<file path="src/rtl/register_window_spill_fill_if.sv">
// ---------------------------------------------------------------------------
// register_window_spill_fill_if : request, register-file and memory bundle
// Rev 1.0 ; WINDOW_STATS_EN adds the spill/fill counters
// ---------------------------------------------------------------------------
`default_nettype none

interface register_window_spill_fill_if #(
  parameter int NWINDOWS = 8
);
  localparam int WW = $clog2(NWINDOWS);

  logic          save_i;
  logic          restore_i;
  logic [WW-1:0] cwp_o;
  logic          busy_o;
  logic          done_o;
  logic          trap_o;
  logic [WW-1:0] rf_win_o;
  logic [4:0]    rf_addr_o;
  logic [31:0]   rf_rdata_i;
  logic [31:0]   rf_wdata_o;
  logic          rf_we_o;
  logic          mem_req_o;
  logic          mem_we_o;
  logic [31:0]   mem_addr_o;
  logic [31:0]   mem_wdata_o;
  logic          mem_ack_i;
  logic [31:0]   mem_rdata_i;
`ifdef WINDOW_STATS_EN
  logic [15:0]   spill_count_o;
  logic [15:0]   fill_count_o;

  modport slave (
    input  save_i, restore_i, rf_rdata_i, mem_ack_i, mem_rdata_i,
    output cwp_o, busy_o, done_o, trap_o, rf_win_o, rf_addr_o, rf_wdata_o,
           rf_we_o, mem_req_o, mem_we_o, mem_addr_o, mem_wdata_o,
           spill_count_o, fill_count_o
  );
  modport master (
    output save_i, restore_i, rf_rdata_i, mem_ack_i, mem_rdata_i,
    input  cwp_o, busy_o, done_o, trap_o, rf_win_o, rf_addr_o, rf_wdata_o,
           rf_we_o, mem_req_o, mem_we_o, mem_addr_o, mem_wdata_o,
           spill_count_o, fill_count_o
  );
`else
  modport slave (
    input  save_i, restore_i, rf_rdata_i, mem_ack_i, mem_rdata_i,
    output cwp_o, busy_o, done_o, trap_o, rf_win_o, rf_addr_o, rf_wdata_o,
           rf_we_o, mem_req_o, mem_we_o, mem_addr_o, mem_wdata_o
  );
  modport master (
    output save_i, restore_i, rf_rdata_i, mem_ack_i, mem_rdata_i,
    input  cwp_o, busy_o, done_o, trap_o, rf_win_o, rf_addr_o, rf_wdata_o,
           rf_we_o, mem_req_o, mem_we_o, mem_addr_o, mem_wdata_o
  );
`endif

endinterface

`default_nettype wire

</file>
<file path="src/rtl/register_window_spill_fill.sv">
// ---------------------------------------------------------------------------
// register_window_spill_fill : SPARC window pointer tracking with spill/fill
// Rev 1.0 ; optional macro WINDOW_STATS_EN adds spill/fill counters
// ---------------------------------------------------------------------------
`default_nettype none

module register_window_spill_fill #(
  parameter int          NWINDOWS   = 8,
  parameter logic [31:0] STACK_BASE = 32'h0000_8000,
  parameter logic [31:0] STACK_TOP  = 32'h0000_9000
) (
  input  logic                       clk_i,
  input  logic                       rst_i,
  register_window_spill_fill_if.slave bus
);

  localparam int          WW      = $clog2(NWINDOWS);
  localparam logic [WW-1:0] MAX_OCC = WW'(NWINDOWS - 1);

  typedef enum logic [1:0] {S_IDLE, S_SPILL, S_FILL, S_FINISH} state_e;

  state_e        state_q;
  logic [WW-1:0] cwp_q;
  logic [WW-1:0] occ_q;
  logic [31:0]   sp_q;
  logic [3:0]    idx_q;
  logic          is_fill_q;
  logic          busy_q;
  logic          done_q;
  logic          trap_q;
  logic          req_q;
  logic          we_q;
  logic [31:0]   addr_q;
  logic [WW-1:0] win_q;
  logic [4:0]    raddr_q;

  logic          w_ack;
  logic [31:0]   w_sp_inc;
  logic [31:0]   w_sp_dec;
  logic [WW-1:0] w_victim;

  // Acks only count while a request is actually outstanding
  assign w_ack    = bus.mem_ack_i & req_q;
  assign w_sp_inc = sp_q + 32'd64;
  assign w_sp_dec = sp_q - 32'd64;
  assign w_victim = cwp_q + occ_q - WW'(1);

  always_ff @(posedge clk_i) begin
    if (rst_i) begin
      state_q   <= S_IDLE;
      cwp_q     <= '0;
      occ_q     <= WW'(1);
      sp_q      <= STACK_BASE;
      idx_q     <= '0;
      is_fill_q <= 1'b0;
      busy_q    <= 1'b0;
      done_q    <= 1'b0;
      trap_q    <= 1'b0;
      req_q     <= 1'b0;
      we_q      <= 1'b0;
      addr_q    <= '0;
      win_q     <= '0;
      raddr_q   <= '0;
    end else begin
      done_q <= 1'b0;
      trap_q <= 1'b0;
      case (state_q)
        S_IDLE: begin
          if (bus.save_i && bus.restore_i) begin
            trap_q <= 1'b1;
          end else if (bus.save_i) begin
            if (occ_q != MAX_OCC) begin
              cwp_q  <= cwp_q - WW'(1);
              occ_q  <= occ_q + WW'(1);
              done_q <= 1'b1;
            end else if (w_sp_inc > STACK_TOP) begin
              trap_q <= 1'b1;
            end else begin
              state_q   <= S_SPILL;
              busy_q    <= 1'b1;
              req_q     <= 1'b1;
              we_q      <= 1'b1;
              addr_q    <= sp_q;
              win_q     <= w_victim;
              raddr_q   <= 5'd16;
              idx_q     <= '0;
              is_fill_q <= 1'b0;
            end
          end else if (bus.restore_i) begin
            if (occ_q != WW'(1)) begin
              cwp_q  <= cwp_q + WW'(1);
              occ_q  <= occ_q - WW'(1);
              done_q <= 1'b1;
            end else if (sp_q == STACK_BASE) begin
              trap_q <= 1'b1;
            end else begin
              state_q   <= S_FILL;
              busy_q    <= 1'b1;
              req_q     <= 1'b1;
              we_q      <= 1'b0;
              sp_q      <= w_sp_dec;
              addr_q    <= w_sp_dec;
              win_q     <= cwp_q + WW'(1);
              raddr_q   <= 5'd16;
              idx_q     <= '0;
              is_fill_q <= 1'b1;
            end
          end
        end
        S_SPILL, S_FILL: begin
          if (w_ack) begin
            if (idx_q == 4'd15) begin
              state_q <= S_FINISH;
              done_q  <= 1'b1;
              req_q   <= 1'b0;
              we_q    <= 1'b0;
              addr_q  <= '0;
              win_q   <= '0;
              raddr_q <= '0;
              if (is_fill_q) begin
                cwp_q <= cwp_q + WW'(1);
              end else begin
                cwp_q <= cwp_q - WW'(1);
                sp_q  <= w_sp_inc;
              end
            end else begin
              idx_q   <= idx_q + 4'd1;
              addr_q  <= addr_q + 32'd4;
              raddr_q <= raddr_q + 5'd1;
            end
          end
        end
        S_FINISH: begin
          busy_q  <= 1'b0;
          state_q <= S_IDLE;
        end
        default: state_q <= S_IDLE;
      endcase
    end
  end

  assign bus.cwp_o       = cwp_q;
  assign bus.busy_o      = busy_q;
  assign bus.done_o      = done_q;
  assign bus.trap_o      = trap_q;
  assign bus.rf_win_o    = win_q;
  assign bus.rf_addr_o   = raddr_q;
  assign bus.mem_req_o   = req_q;
  assign bus.mem_we_o    = we_q;
  assign bus.mem_addr_o  = addr_q;
  // Spill data is taken straight off the combinational register-file read
  assign bus.mem_wdata_o = we_q ? bus.rf_rdata_i : 32'd0;
  assign bus.rf_we_o     = (state_q == S_FILL) & w_ack;
  assign bus.rf_wdata_o  = bus.rf_we_o ? bus.mem_rdata_i : 32'd0;

`ifdef WINDOW_STATS_EN
  logic [15:0] spill_cnt_q;
  logic [15:0] fill_cnt_q;

  always_ff @(posedge clk_i) begin
    if (rst_i) begin
      spill_cnt_q <= '0;
      fill_cnt_q  <= '0;
    end else if (state_q == S_FINISH) begin
      if (is_fill_q) begin
        if (fill_cnt_q != 16'hFFFF) fill_cnt_q <= fill_cnt_q + 16'd1;
      end else begin
        if (spill_cnt_q != 16'hFFFF) spill_cnt_q <= spill_cnt_q + 16'd1;
      end
    end
  end

  assign bus.spill_count_o = spill_cnt_q;
  assign bus.fill_count_o  = fill_cnt_q;
`endif

endmodule

`default_nettype wire

</file>
<file path="src/flat_wrapper.sv">
// flat-port wrapper written by rule: the top's interface ports become plain ports
module register_window_spill_fill_flat 
#(
  parameter int          NWINDOWS   = 8,
  parameter logic [31:0] STACK_BASE = 32'h0000_8000,
  parameter logic [31:0] STACK_TOP  = 32'h0000_9000
)
  (clk_i, rst_i, bus_save_i, bus_restore_i, bus_rf_rdata_i, bus_mem_ack_i, bus_mem_rdata_i, bus_cwp_o, bus_busy_o, bus_done_o, bus_trap_o, bus_rf_win_o, bus_rf_addr_o, bus_rf_wdata_o, bus_rf_we_o, bus_mem_req_o, bus_mem_we_o, bus_mem_addr_o, bus_mem_wdata_o);
  register_window_spill_fill_if #(.NWINDOWS(NWINDOWS)) bus_i ();
  input  logic clk_i;
  input  logic rst_i;
  input wire logic [$bits(bus_i.save_i)-1:0] bus_save_i;
  input wire logic [$bits(bus_i.restore_i)-1:0] bus_restore_i;
  input wire logic [$bits(bus_i.rf_rdata_i)-1:0] bus_rf_rdata_i;
  input wire logic [$bits(bus_i.mem_ack_i)-1:0] bus_mem_ack_i;
  input wire logic [$bits(bus_i.mem_rdata_i)-1:0] bus_mem_rdata_i;
  output wire logic [$bits(bus_i.cwp_o)-1:0] bus_cwp_o;
  output wire logic [$bits(bus_i.busy_o)-1:0] bus_busy_o;
  output wire logic [$bits(bus_i.done_o)-1:0] bus_done_o;
  output wire logic [$bits(bus_i.trap_o)-1:0] bus_trap_o;
  output wire logic [$bits(bus_i.rf_win_o)-1:0] bus_rf_win_o;
  output wire logic [$bits(bus_i.rf_addr_o)-1:0] bus_rf_addr_o;
  output wire logic [$bits(bus_i.rf_wdata_o)-1:0] bus_rf_wdata_o;
  output wire logic [$bits(bus_i.rf_we_o)-1:0] bus_rf_we_o;
  output wire logic [$bits(bus_i.mem_req_o)-1:0] bus_mem_req_o;
  output wire logic [$bits(bus_i.mem_we_o)-1:0] bus_mem_we_o;
  output wire logic [$bits(bus_i.mem_addr_o)-1:0] bus_mem_addr_o;
  output wire logic [$bits(bus_i.mem_wdata_o)-1:0] bus_mem_wdata_o;
  assign bus_i.save_i = bus_save_i;
  assign bus_i.restore_i = bus_restore_i;
  assign bus_i.rf_rdata_i = bus_rf_rdata_i;
  assign bus_i.mem_ack_i = bus_mem_ack_i;
  assign bus_i.mem_rdata_i = bus_mem_rdata_i;
  assign bus_cwp_o = bus_i.cwp_o;
  assign bus_busy_o = bus_i.busy_o;
  assign bus_done_o = bus_i.done_o;
  assign bus_trap_o = bus_i.trap_o;
  assign bus_rf_win_o = bus_i.rf_win_o;
  assign bus_rf_addr_o = bus_i.rf_addr_o;
  assign bus_rf_wdata_o = bus_i.rf_wdata_o;
  assign bus_rf_we_o = bus_i.rf_we_o;
  assign bus_mem_req_o = bus_i.mem_req_o;
  assign bus_mem_we_o = bus_i.mem_we_o;
  assign bus_mem_addr_o = bus_i.mem_addr_o;
  assign bus_mem_wdata_o = bus_i.mem_wdata_o;
  register_window_spill_fill #(.NWINDOWS(NWINDOWS), .STACK_BASE(STACK_BASE), .STACK_TOP(STACK_TOP)) u_core (.clk_i(clk_i), .rst_i(rst_i), .bus(bus_i));
endmodule
</file>
<file path="config.mk">
export PLATFORM = asap7
export DESIGN_NAME = register_window_spill_fill_flat
export DESIGN_NICKNAME = d
export VERILOG_FILES = /design/src/rtl/register_window_spill_fill_if.sv /design/src/rtl/register_window_spill_fill.sv /design/src/flat_wrapper.sv
export SDC_FILE = /design/constraint.sdc
export NUM_CORES = 1
export LEC_CHECK = 0
export ABC_AREA = 1
export BUFFER_PORTS_ARGS = -buffer_cell BUFx2_ASAP7_75t_R
export CORE_MARGIN = 2
export CORE_UTILIZATION = 52
export CORNER = BC
export CTS_CLUSTER_DIAMETER = 10
export DETAILED_ROUTE_END_ITERATION = 8
export PLACE_DENSITY = 0.8
export SYNTH_ARGS = -nofsm -noshare
export SYNTH_HDL_FRONTEND = slang
export SYNTH_SLANG_ARGS = --single-unit
</file>
<file path="constraint.sdc">
# times in ps, capacitances in fF
create_clock -name clk_i -period 260 [get_ports clk_i]
set_input_delay 0 -clock clk_i [delete_from_list [all_inputs] [get_ports clk_i]]
set_output_delay 0 -clock clk_i [all_outputs]
set_load 0.5 [all_outputs]
</file>
# == After elaboration in Yosys (flattened, before gate mapping) ==
# Cells that the tools add are included.
# op_classes
muxes,106
eq_ne,28
n_reduce_logical,17
n_div,0
add_sub_neg,11
bitwise,4
n_lt_le_gt_ge,1
n_mul,0
shift,0
# op_table
operator,n
$mux 32,16
$pmux 32 s2,2
$mux 3,21
$mux 5,9
$mux 4,9
$add 32x3->32 const B,1
$add 32x7->32 const B,1
$eq 32x16->1 const B,1
$gt 32x16->1 const B,1
$sub 32x7->32 const B,1
$mux 1,31
$reduce_and 9->1,3
$ne 2x2->1 const B,11
$reduce_and 7->1,3
$mux 2,9
$ne 3x3->1 const B,6
$reduce_and 8->1,2
$pmux 3 s2,2
$pmux 5 s2,1
$sub 3x1->3 const B,3
$pmux 1 s2,4
$pmux 4 s2,1
$reduce_bool 2->1,4
$add 3x1->3 const B,2
other kinds (16),23
# word_totals
in_bits,69
regBits,90
mem_count,0
output_inout_bits,113
romBits,0
ram_bits,0
latch_bits,0

# == Longest topological paths before layout ==
# Gate-level depths: netlist of the first run.
# depth
ltp_word,7
mapped_depth,17
depth_no_buf,14

# == Worst setup path before layout of the first run ==
# OpenSTA, ideal clock, no wires.
# synth_path
kind,flip-flop to flip-flop
from,register u_core.sp_q[18]
to,register u_core.addr_q[8] (netlist: u_core.bus.mem_addr_o[8])
setup_slack_ps,-37.3
path_buffers,2
stages_incl_launch_ff,17
arrival_ps,283.5
synth_period_minus_slack_ps,297.3
t_required_ps,246.1
setup_time_ps,13.9
cell_sequence,DFFHQNx1 > NOR2x1 > NAND2x1 > NOR2x1 > INVx1 > NOR2x2 > NOR2x1 > NOR2x1 > NAND2x1 > NOR2x2 > NAND2x2 > NOR2x2 > OAI21x1 > BUFx6f > BUFx12f > OAI21x1 > AOI21x1
# synth_between
elab_chain_len,4
elab_cells_between_ends,6
classes_between,1 x add/sub; 1 x order compare; 3 x eq/ne; 1 x reduce/logical
# synth_rtl
item,line,text
"start, declared",register_window_spill_fill.sv:25,logic [31:0] sp_q;
"start signal, assigned",register_window_spill_fill.sv:101,sp_q <= w_sp_dec;
"start signal, assigned",register_window_spill_fill.sv:124,sp_q <= w_sp_inc;
$add 32x7->32,register_window_spill_fill.sv:44,assign w_sp_inc = sp_q + 32'd64;
$gt 32x16->1,register_window_spill_fill.sv:76,end else if (w_sp_inc > STACK_TOP) begin
$ne 3x3->1 (no source line),-,
$reduce_and 8->1 (no source line) (*),-,
"end signal, assigned",register_window_spill_fill.sv:83,addr_q <= sp_q;
"end signal, assigned",register_window_spill_fill.sv:102,addr_q <= w_sp_dec;
"end signal, assigned",register_window_spill_fill.sv:128,addr_q <= addr_q + 32'd4;
"end, declared",register_window_spill_fill.sv:33,logic [31:0] addr_q;
# Every way passes the cells marked *; elsewhere a longest branch is shown, timed or not.
# A chain may end at the register's enable or synchronous reset.

# == Final worst setup path of the first run ==
# layout_path
from,register u_core.sp_q[7]
to,register u_core.addr_q[22] (netlist: u_core.bus.mem_addr_o[22])
# layout_between
elab_chain_len,7
elab_cells_between_ends,13
classes_between,2 x add/sub; 1 x order compare; 3 x eq/ne; 6 x mux; 1 x reduce/logical
# layout_rtl
item
branches (longest 7 deep; another with $add 32x7->32)
# Several ways; the timed one is not identified. The select of a mux whose other input is x is not followed.

==> impl_metrics.yaml, run 1 <==
synthesis:
  yosysMostFrequentCell: "INVx1"
  synth_top_area_cell: "DFFHQNx1"
  yosys-top-cells-area: "DFFHQNx1 20%, AOI21x1 8.4%, OAI21x1 7.9%, AND2x2 7.6%, NOR2x1 7.2%"
  syn_inst: 1067
  yosys_warnings: 1
  syn_area_sq_um: 120
  async_reset_ff_share_pct: 0
  synth_commonest_cells: "136 x INVx1, 104 x AND2x2, 99 x NOR2x1, 86 x AOI21x1, 82 x DFFHQNx1"
  synth_flop_cell: "DFFHQNx1"
  ys_types: 38
  syn_area_per_cell_sq_um: 0.112
  seq_area_frac_synth_pct: 19.9
  ys_ff_latch: 82
  synth_top_area_share_pct: 19.9
global_route:
  grt.total_usage_pct: 10.8
  first_global_vias: 9723
  grt_start_max_net_pins: 60
  overflow: 0
  grt_pass1_wl_um: 5140
critical_path:
  worstPathCellList: "NOR2x2 > NAND2x2 > NOR3x2 > NAND2x1 > INVx1 > NOR2x1 > NOR2x1 > NAND2x1 > NOR2x1 > NAND3x1 > AOI21x1 > BUFx6f > NAND3x1 > AOI21x1"
  crit_path_top_delay_cell: "DFFHQNx2"
  cp_num_buf_inv: 2
  crit_path_end_kind: "flip-flop"
  required_ps: 303
  critPathLaunchType: "flip-flop"
  worstPathArrival_ps: 330
  cp_max_fo: 13
  crit_family: "simple AND/OR/NAND/NOR gates"
  critical_path_class: "reg2reg"
  critPathMaxStageDelay_ps: 48
  cp_common_cell: "NOR2x1"
placed_design:
  io_buffers: 179
  globalplace.congestion: 0.624
  hpwl_um: 2660
route:
  wl_um: 3360
  vias: 10664
  drc_errors: 0
  first_pass_iters: 4
  drtIter0Drc: 167
  ant_nets: 0
  wire_per_inst_um: 2.30
  vias_per_cell: 7.30
power:
  finalPower_mw: 5.10
  leakage_nw: 107
  irDropWorstVdd_mv: 14.7
  power.density_nw_per_um2: 34200
hold_path:
  hp-class: "in2reg"
timing:
  setup_viol: 74
  grt_setup_unrepaired: "yes"
  clock_skew_ps: 4.60
  drv_slew: 0
  period_needed_ps: 288
  tightest_slew_ps: 255
  finalHoldViolations: 0
  finalWorstSetupSlack_ps: -27.6
  fin_tns_setup_ps: -1216
  period_share_pct: 111
  max-slew-margin-rel_pct: 20.3
  clock.fmax_ghz: 3.48
cts:
  clock_latency_ps: 51
  cts_num_sinks: 82
  path_clk_slew_ps: 22
  root_buffer: "BUFx4"
  cts_max_level: 3
  cts_tree: "done"
  clock_path_buffers: 2
  cts_buffers: 9
floorplanning:
  rows: 55
  pin_count: 182
  initial_core_util_pct: 53.5
  die_y_um: 19.2
  die_area_sq_um: 368
  core_sq_um: 225
  die_w_um: 19.2
finish:
  nNetsFinal: 1415
  antenna_cells: 0
  drive_gt1_share_pct: 44.2
  n_fill_cell: 1119
  syn_to_final_growth_pct: 24.4
run:
  cap_violations: 0
run_status:
  violations: "negative setup slack"
  outcome: "complete, but fails checks"
[power breakdown]
part           leakage (nW)  switching, mW  internal [mW]
clock                  1.69          0.186          0.184
sequential             13.6          0.110          0.692
combinational          91.4           2.25           1.68
[area by class of cell]
cell class	count	area [sq um]	share of cell area (%)
timing repair buffer	333	28.5	19.1
sequential	82	24.0	16.0
multi-input combinational	780	85.4	57.2
inverter	138	6.18	4.14
clock buffer	14	1.85	1.24
tie	2	0.0875	0.0586
tap	110	3.21	2.15
clock inverter	2	0.190	0.127
[sequential cells by signal (all words and copies together), names as in the netlist, 2 cells and up]
register	count
u_core.bus.mem_addr_o	30
u_core.sp_q	26
u_core.bus.rf_addr_o	5
u_core.idx_q	4
u_core.bus.cwp_o	3
u_core.bus.rf_win_o	3
u_core.occ_q	3
u_core.state_q	2
[layer usage]
metal	part of all wire (%)	vias to the layer above	global-route usage, %	wire length (um)
M3	50	886	22.7	1680
M4	12	193	2.36	396
M6	0	0	0	0
M1	-	4069	-	-
M7	0	-	0	0
M5	5.3	2	3.68	178
M2	33	5514	23.6	1110
[cells by family after synthesis]
kind of cell / synth area share (%)
other: 0.0364
AND/OR/NAND/NOR: 36.8
XOR/XNOR: 3.61
buffers and inverters: 10.2
AO/OA/AOI/OAI: 29.5
flip-flops: 19.9
[tightest hold or removal path, delay by kind of cell]
family          cells  cell delay (ps)
compound gates      3               35
simple gates        1               10
buf+inv             1               21
[through the flow]
step / hold slack, ps / cells / utilization [%] / area, sq um / setup WS (ps)
2_1_floorplan: 10.8 / 1068 / - / 121 / -26.4
3_3_place_gp: 34.5 / 1420 / 63.8 / 143 / -16.7
3_5_place_dp: 34.6 / 1420 / 63.8 / 143 / -21.7
4_1_cts: 1.40 / 1453 / 66.1 / 148 / -21.7
5_1_grt: 1.85 / 1461 / 66.5 / 149 / -35.6
6_report: 2.73 / 1461 / 66.5 / 149 / -27.6
[repair_timing]
action | CTS | global route
gates cloned | 4 | 1
hold buffers | 1 | 1
setup buffers | 12 | 7
resized for setup | 27 | 8
pin swaps | 14 | 18
endpoints found under the hold margin | 14 | 1
endpoints found under the setup margin | 73 | 107
[cell usage in the layout (no fill, tap or decap), types with 6 or more instances in the layout]
cell type    n
AND2x2     101
AND3x1      48
AND4x1       7
AO21x1      59
AO221x1      6
AOI21x1     86
AOI22x1      8
BUFx2      183
BUFx3      125
BUFx4        9
BUFx6f      22
DFFHQNx1    78
INVx1      130
INVx2        6
NAND2x1     73
NAND2x2     10
NAND3x1     47
NAND3x2      6
NOR2x1      94
NOR2x2      14
NOR3x1       8
OA21x2      67
OAI21x1     81
OR4x1       14
XOR2x2      25
[worst paths after layout]
kind,from,depth (start not counted),end,slack [ps]
hold reg to reg,u_core.bus.busy_o,3,u_core.bus.busy_o,45
setup / recovery,u_core.sp_q[7],14,u_core.bus.mem_addr_o[22],-28
hold / removal,bus_save_i,5,u_core.occ_q[1],3
setup reg to reg,u_core.sp_q[7],14,u_core.bus.mem_addr_o[22],-28
Note: power is estimated with default switching activity, not from simulation.
==> run 2, diff against run 1 <==
==> constraint.sdc (replaced) <==
# times in ps, capacitances in fF
create_clock -name clk_i -period 260 [get_ports clk_i]
set_input_delay 26 -clock clk_i [delete_from_list [all_inputs] [get_ports clk_i]]
set_output_delay 26 -clock clk_i [all_outputs]
set_load 0.5 [all_outputs]
==> run 2 against run 1 <==
Net effect: the flow still finishes with violations (negative setup slack); fmax is 1.4% lower; die area stayed put; clock power is 2% lower; core utilization rose by 0.66 points; combinational power rose by 3%; first-iteration DRC count up 47%; clock skew shrank 0.56 ps; largest power group unchanged.
==> impl_metrics.yaml, run 2 (synthesis gave the netlist of run 1 again) <==
power:
  irDropWorstVdd_mv: 15.1
  leakage_nw: 108
  power.density_nw_per_um2: 34500
critical_path:
  cp_num_buf_inv: 4
  critPathMaxStageDelay_ps: 50
  r2r_setup_slack_ps: -32
  crit_path_end_kind: "flip-flop"
  crit_family: "simple AND/OR/NAND/NOR gates"
  required_ps: 297
  critPathLaunchType: "flip-flop"
  worstPathCellList: "NOR2x1 > NAND2x2 > NOR2x2 > BUFx3 > NAND2x1 > AND3x1 > AO21x1 > NOR2x1 > INVx2 > NOR2x2 > OAI21x1 > BUFx6f > BUFx6f > OAI21x1 > AOI21x1"
  critical_path_class: "reg2reg"
  cp_max_fo: 10
  crit_path_top_delay_cell: "DFFHQNx1"
  worstPathArrival_ps: 329
global_route:
  grt_pass1_wl_um: 5220
  grt_start_max_net_pins: 60
  overflow: 0
  grt.total_usage_pct: 11.0
  first_global_vias: 9691
floorplanning:
  pin_count: 182
  die_area_sq_um: 368
  die_w_um: 19.2
  die_y_um: 19.2
  core_sq_um: 225
  initial_core_util_pct: 53.5
  rows: 55
route:
  vias_per_cell: 7.32
  dr_wl_m4_um: 408
  drc_errors: 0
  wl_um: 3460
  first_pass_iters: 4
  wire_per_inst_um: 2.35
  ant_nets: 0
  wl_m2_um: 1130
  wl_m3_um: 1740
  drtIter0Drc: 245
  vias: 10773
run:
  cap_violations: 0
cts:
  cts_buffers: 9
  cts_tree: "done"
  path_clk_slew_ps: 22
  cts_num_sinks: 82
  root_buffer: "BUFx4"
  cts_max_level: 3
  holdBufCountCts: 0
  clock_latency_ps: 50
  clock_path_buffers: 2
timing:
  period_share_pct: 112
  finalHoldViolations: 0
  setup_viol: 73
  clock.fmax_ghz: 3.43
  period_needed_ps: 292
  clock_skew_ps: 4.04
  fin_tns_setup_ps: -1542
  drv_slew: 0
  finalWorstSetupSlack_ps: -31.8
  tightest_slew_ps: 248
  max-slew-margin-rel_pct: 22.6
  grt_setup_unrepaired: "yes"
finish:
  mostFrequentLayoutCells: "180 x BUFx2, 131 x BUFx3, 130 x INVx1"
  nNetsFinal: 1425
  syn_to_final_growth_pct: 25.7
  largest_register_ffs: 30
  n_fill_cell: 1113
  final_cells: 1471
  antenna_cells: 0
  multiInputGateArea_sq_um: 85.4
  drive_gt1_share_pct: 44.7
  final_common_cell: "BUFx2"
  regArea_sq_um: 24.0
run_status:
  outcome: "complete, but fails checks"
  violations: "negative setup slack"
placed_design:
  io_buffers: 179
  globalplace.congestion: 0.618
  placedCellCount: 1420
  hpwl_um: 2640
  place_ws_ps: -27.1
hold_path:
  hp-class: "in2reg"
[run 2: cell count changes in the layout (fill, tap and decap cells not counted), moves of 2 or more]
cell,before,now
NAND2x2,10,12
BUFx2,183,180
BUFx12,1,3
BUFx3,125,131
BUFx10,0,2
BUFx6f,22,24
NAND2x1,73,71
[run 2: metrics by stage]
stage	hold WS (ps)	area, sq um	power (mW)	util, %
after global placement	43.6	143	4.38	63.8
after CTS	16.3	149	5.10	66.4
after floorplan	42.5	121	3.84	-
after global routing	13.1	151	5.36	67.2
final	9.51	151	5.21	67.2
after detailed placement	44.2	143	4.40	63.8
[run 2: report_power, final]
part           leakage, nW  switching [mW]  total [mW]  internal [mW]
combinational         93.2            2.29        4.05           1.76
sequential            13.6           0.108       0.800          0.692
clock                 1.63           0.182       0.361          0.179
[run 2: layer usage]
metal	share of wire (%)	track usage [%]
M5	5.2	3.50
M6	0	0
M7	0	0
M4	12	1.96
M2	33	24.7
M3	50	23.2
[run 2: path summary, 6_finish.rpt]
path                     startpoint  cells past startpoint                 endpoint
max reg2reg         u_core.sp_q[12]                     15  u_core.bus.rf_addr_o[4]
max                 u_core.sp_q[12]                     15  u_core.bus.rf_addr_o[4]
min reg2reg  u_core.bus.rf_win_o[1]                      3   u_core.bus.rf_win_o[1]
min                           rst_i                      3          u_core.sp_q[16]
[run 2: final cells by class]
| type | instances | area share (%) |
|---|---|---|
| Timing Repair Buffer | 343 | 19.9 |
| Clock buffer | 14 | 1.20 |
| Clock inverter | 2 | 0.116 |
| Tie cell | 2 | 0.0580 |
| Tap cell | 110 | 2.13 |
| Inverter | 138 | 4.11 |
| Multi-Input combinational cell | 780 | 56.6 |
| Sequential cell | 82 | 15.9 |
[run 2: worst min-delay path, stage by stage]
cell and delay (ps):
BUFx2 12, BUFx6f 19, AOI21x1 11
[run 2: timing repair]
| item | CTS | global route |
|---|---|---|
| cloned | 8 | 0 |
| pin swaps | 23 | 23 |
| gates resized for setup | 40 | 17 |
| setup buffers | 17 | 12 |
| endpoints found under the hold margin | 0 | 0 |
| setup endpoints to repair | 75 | 86 |
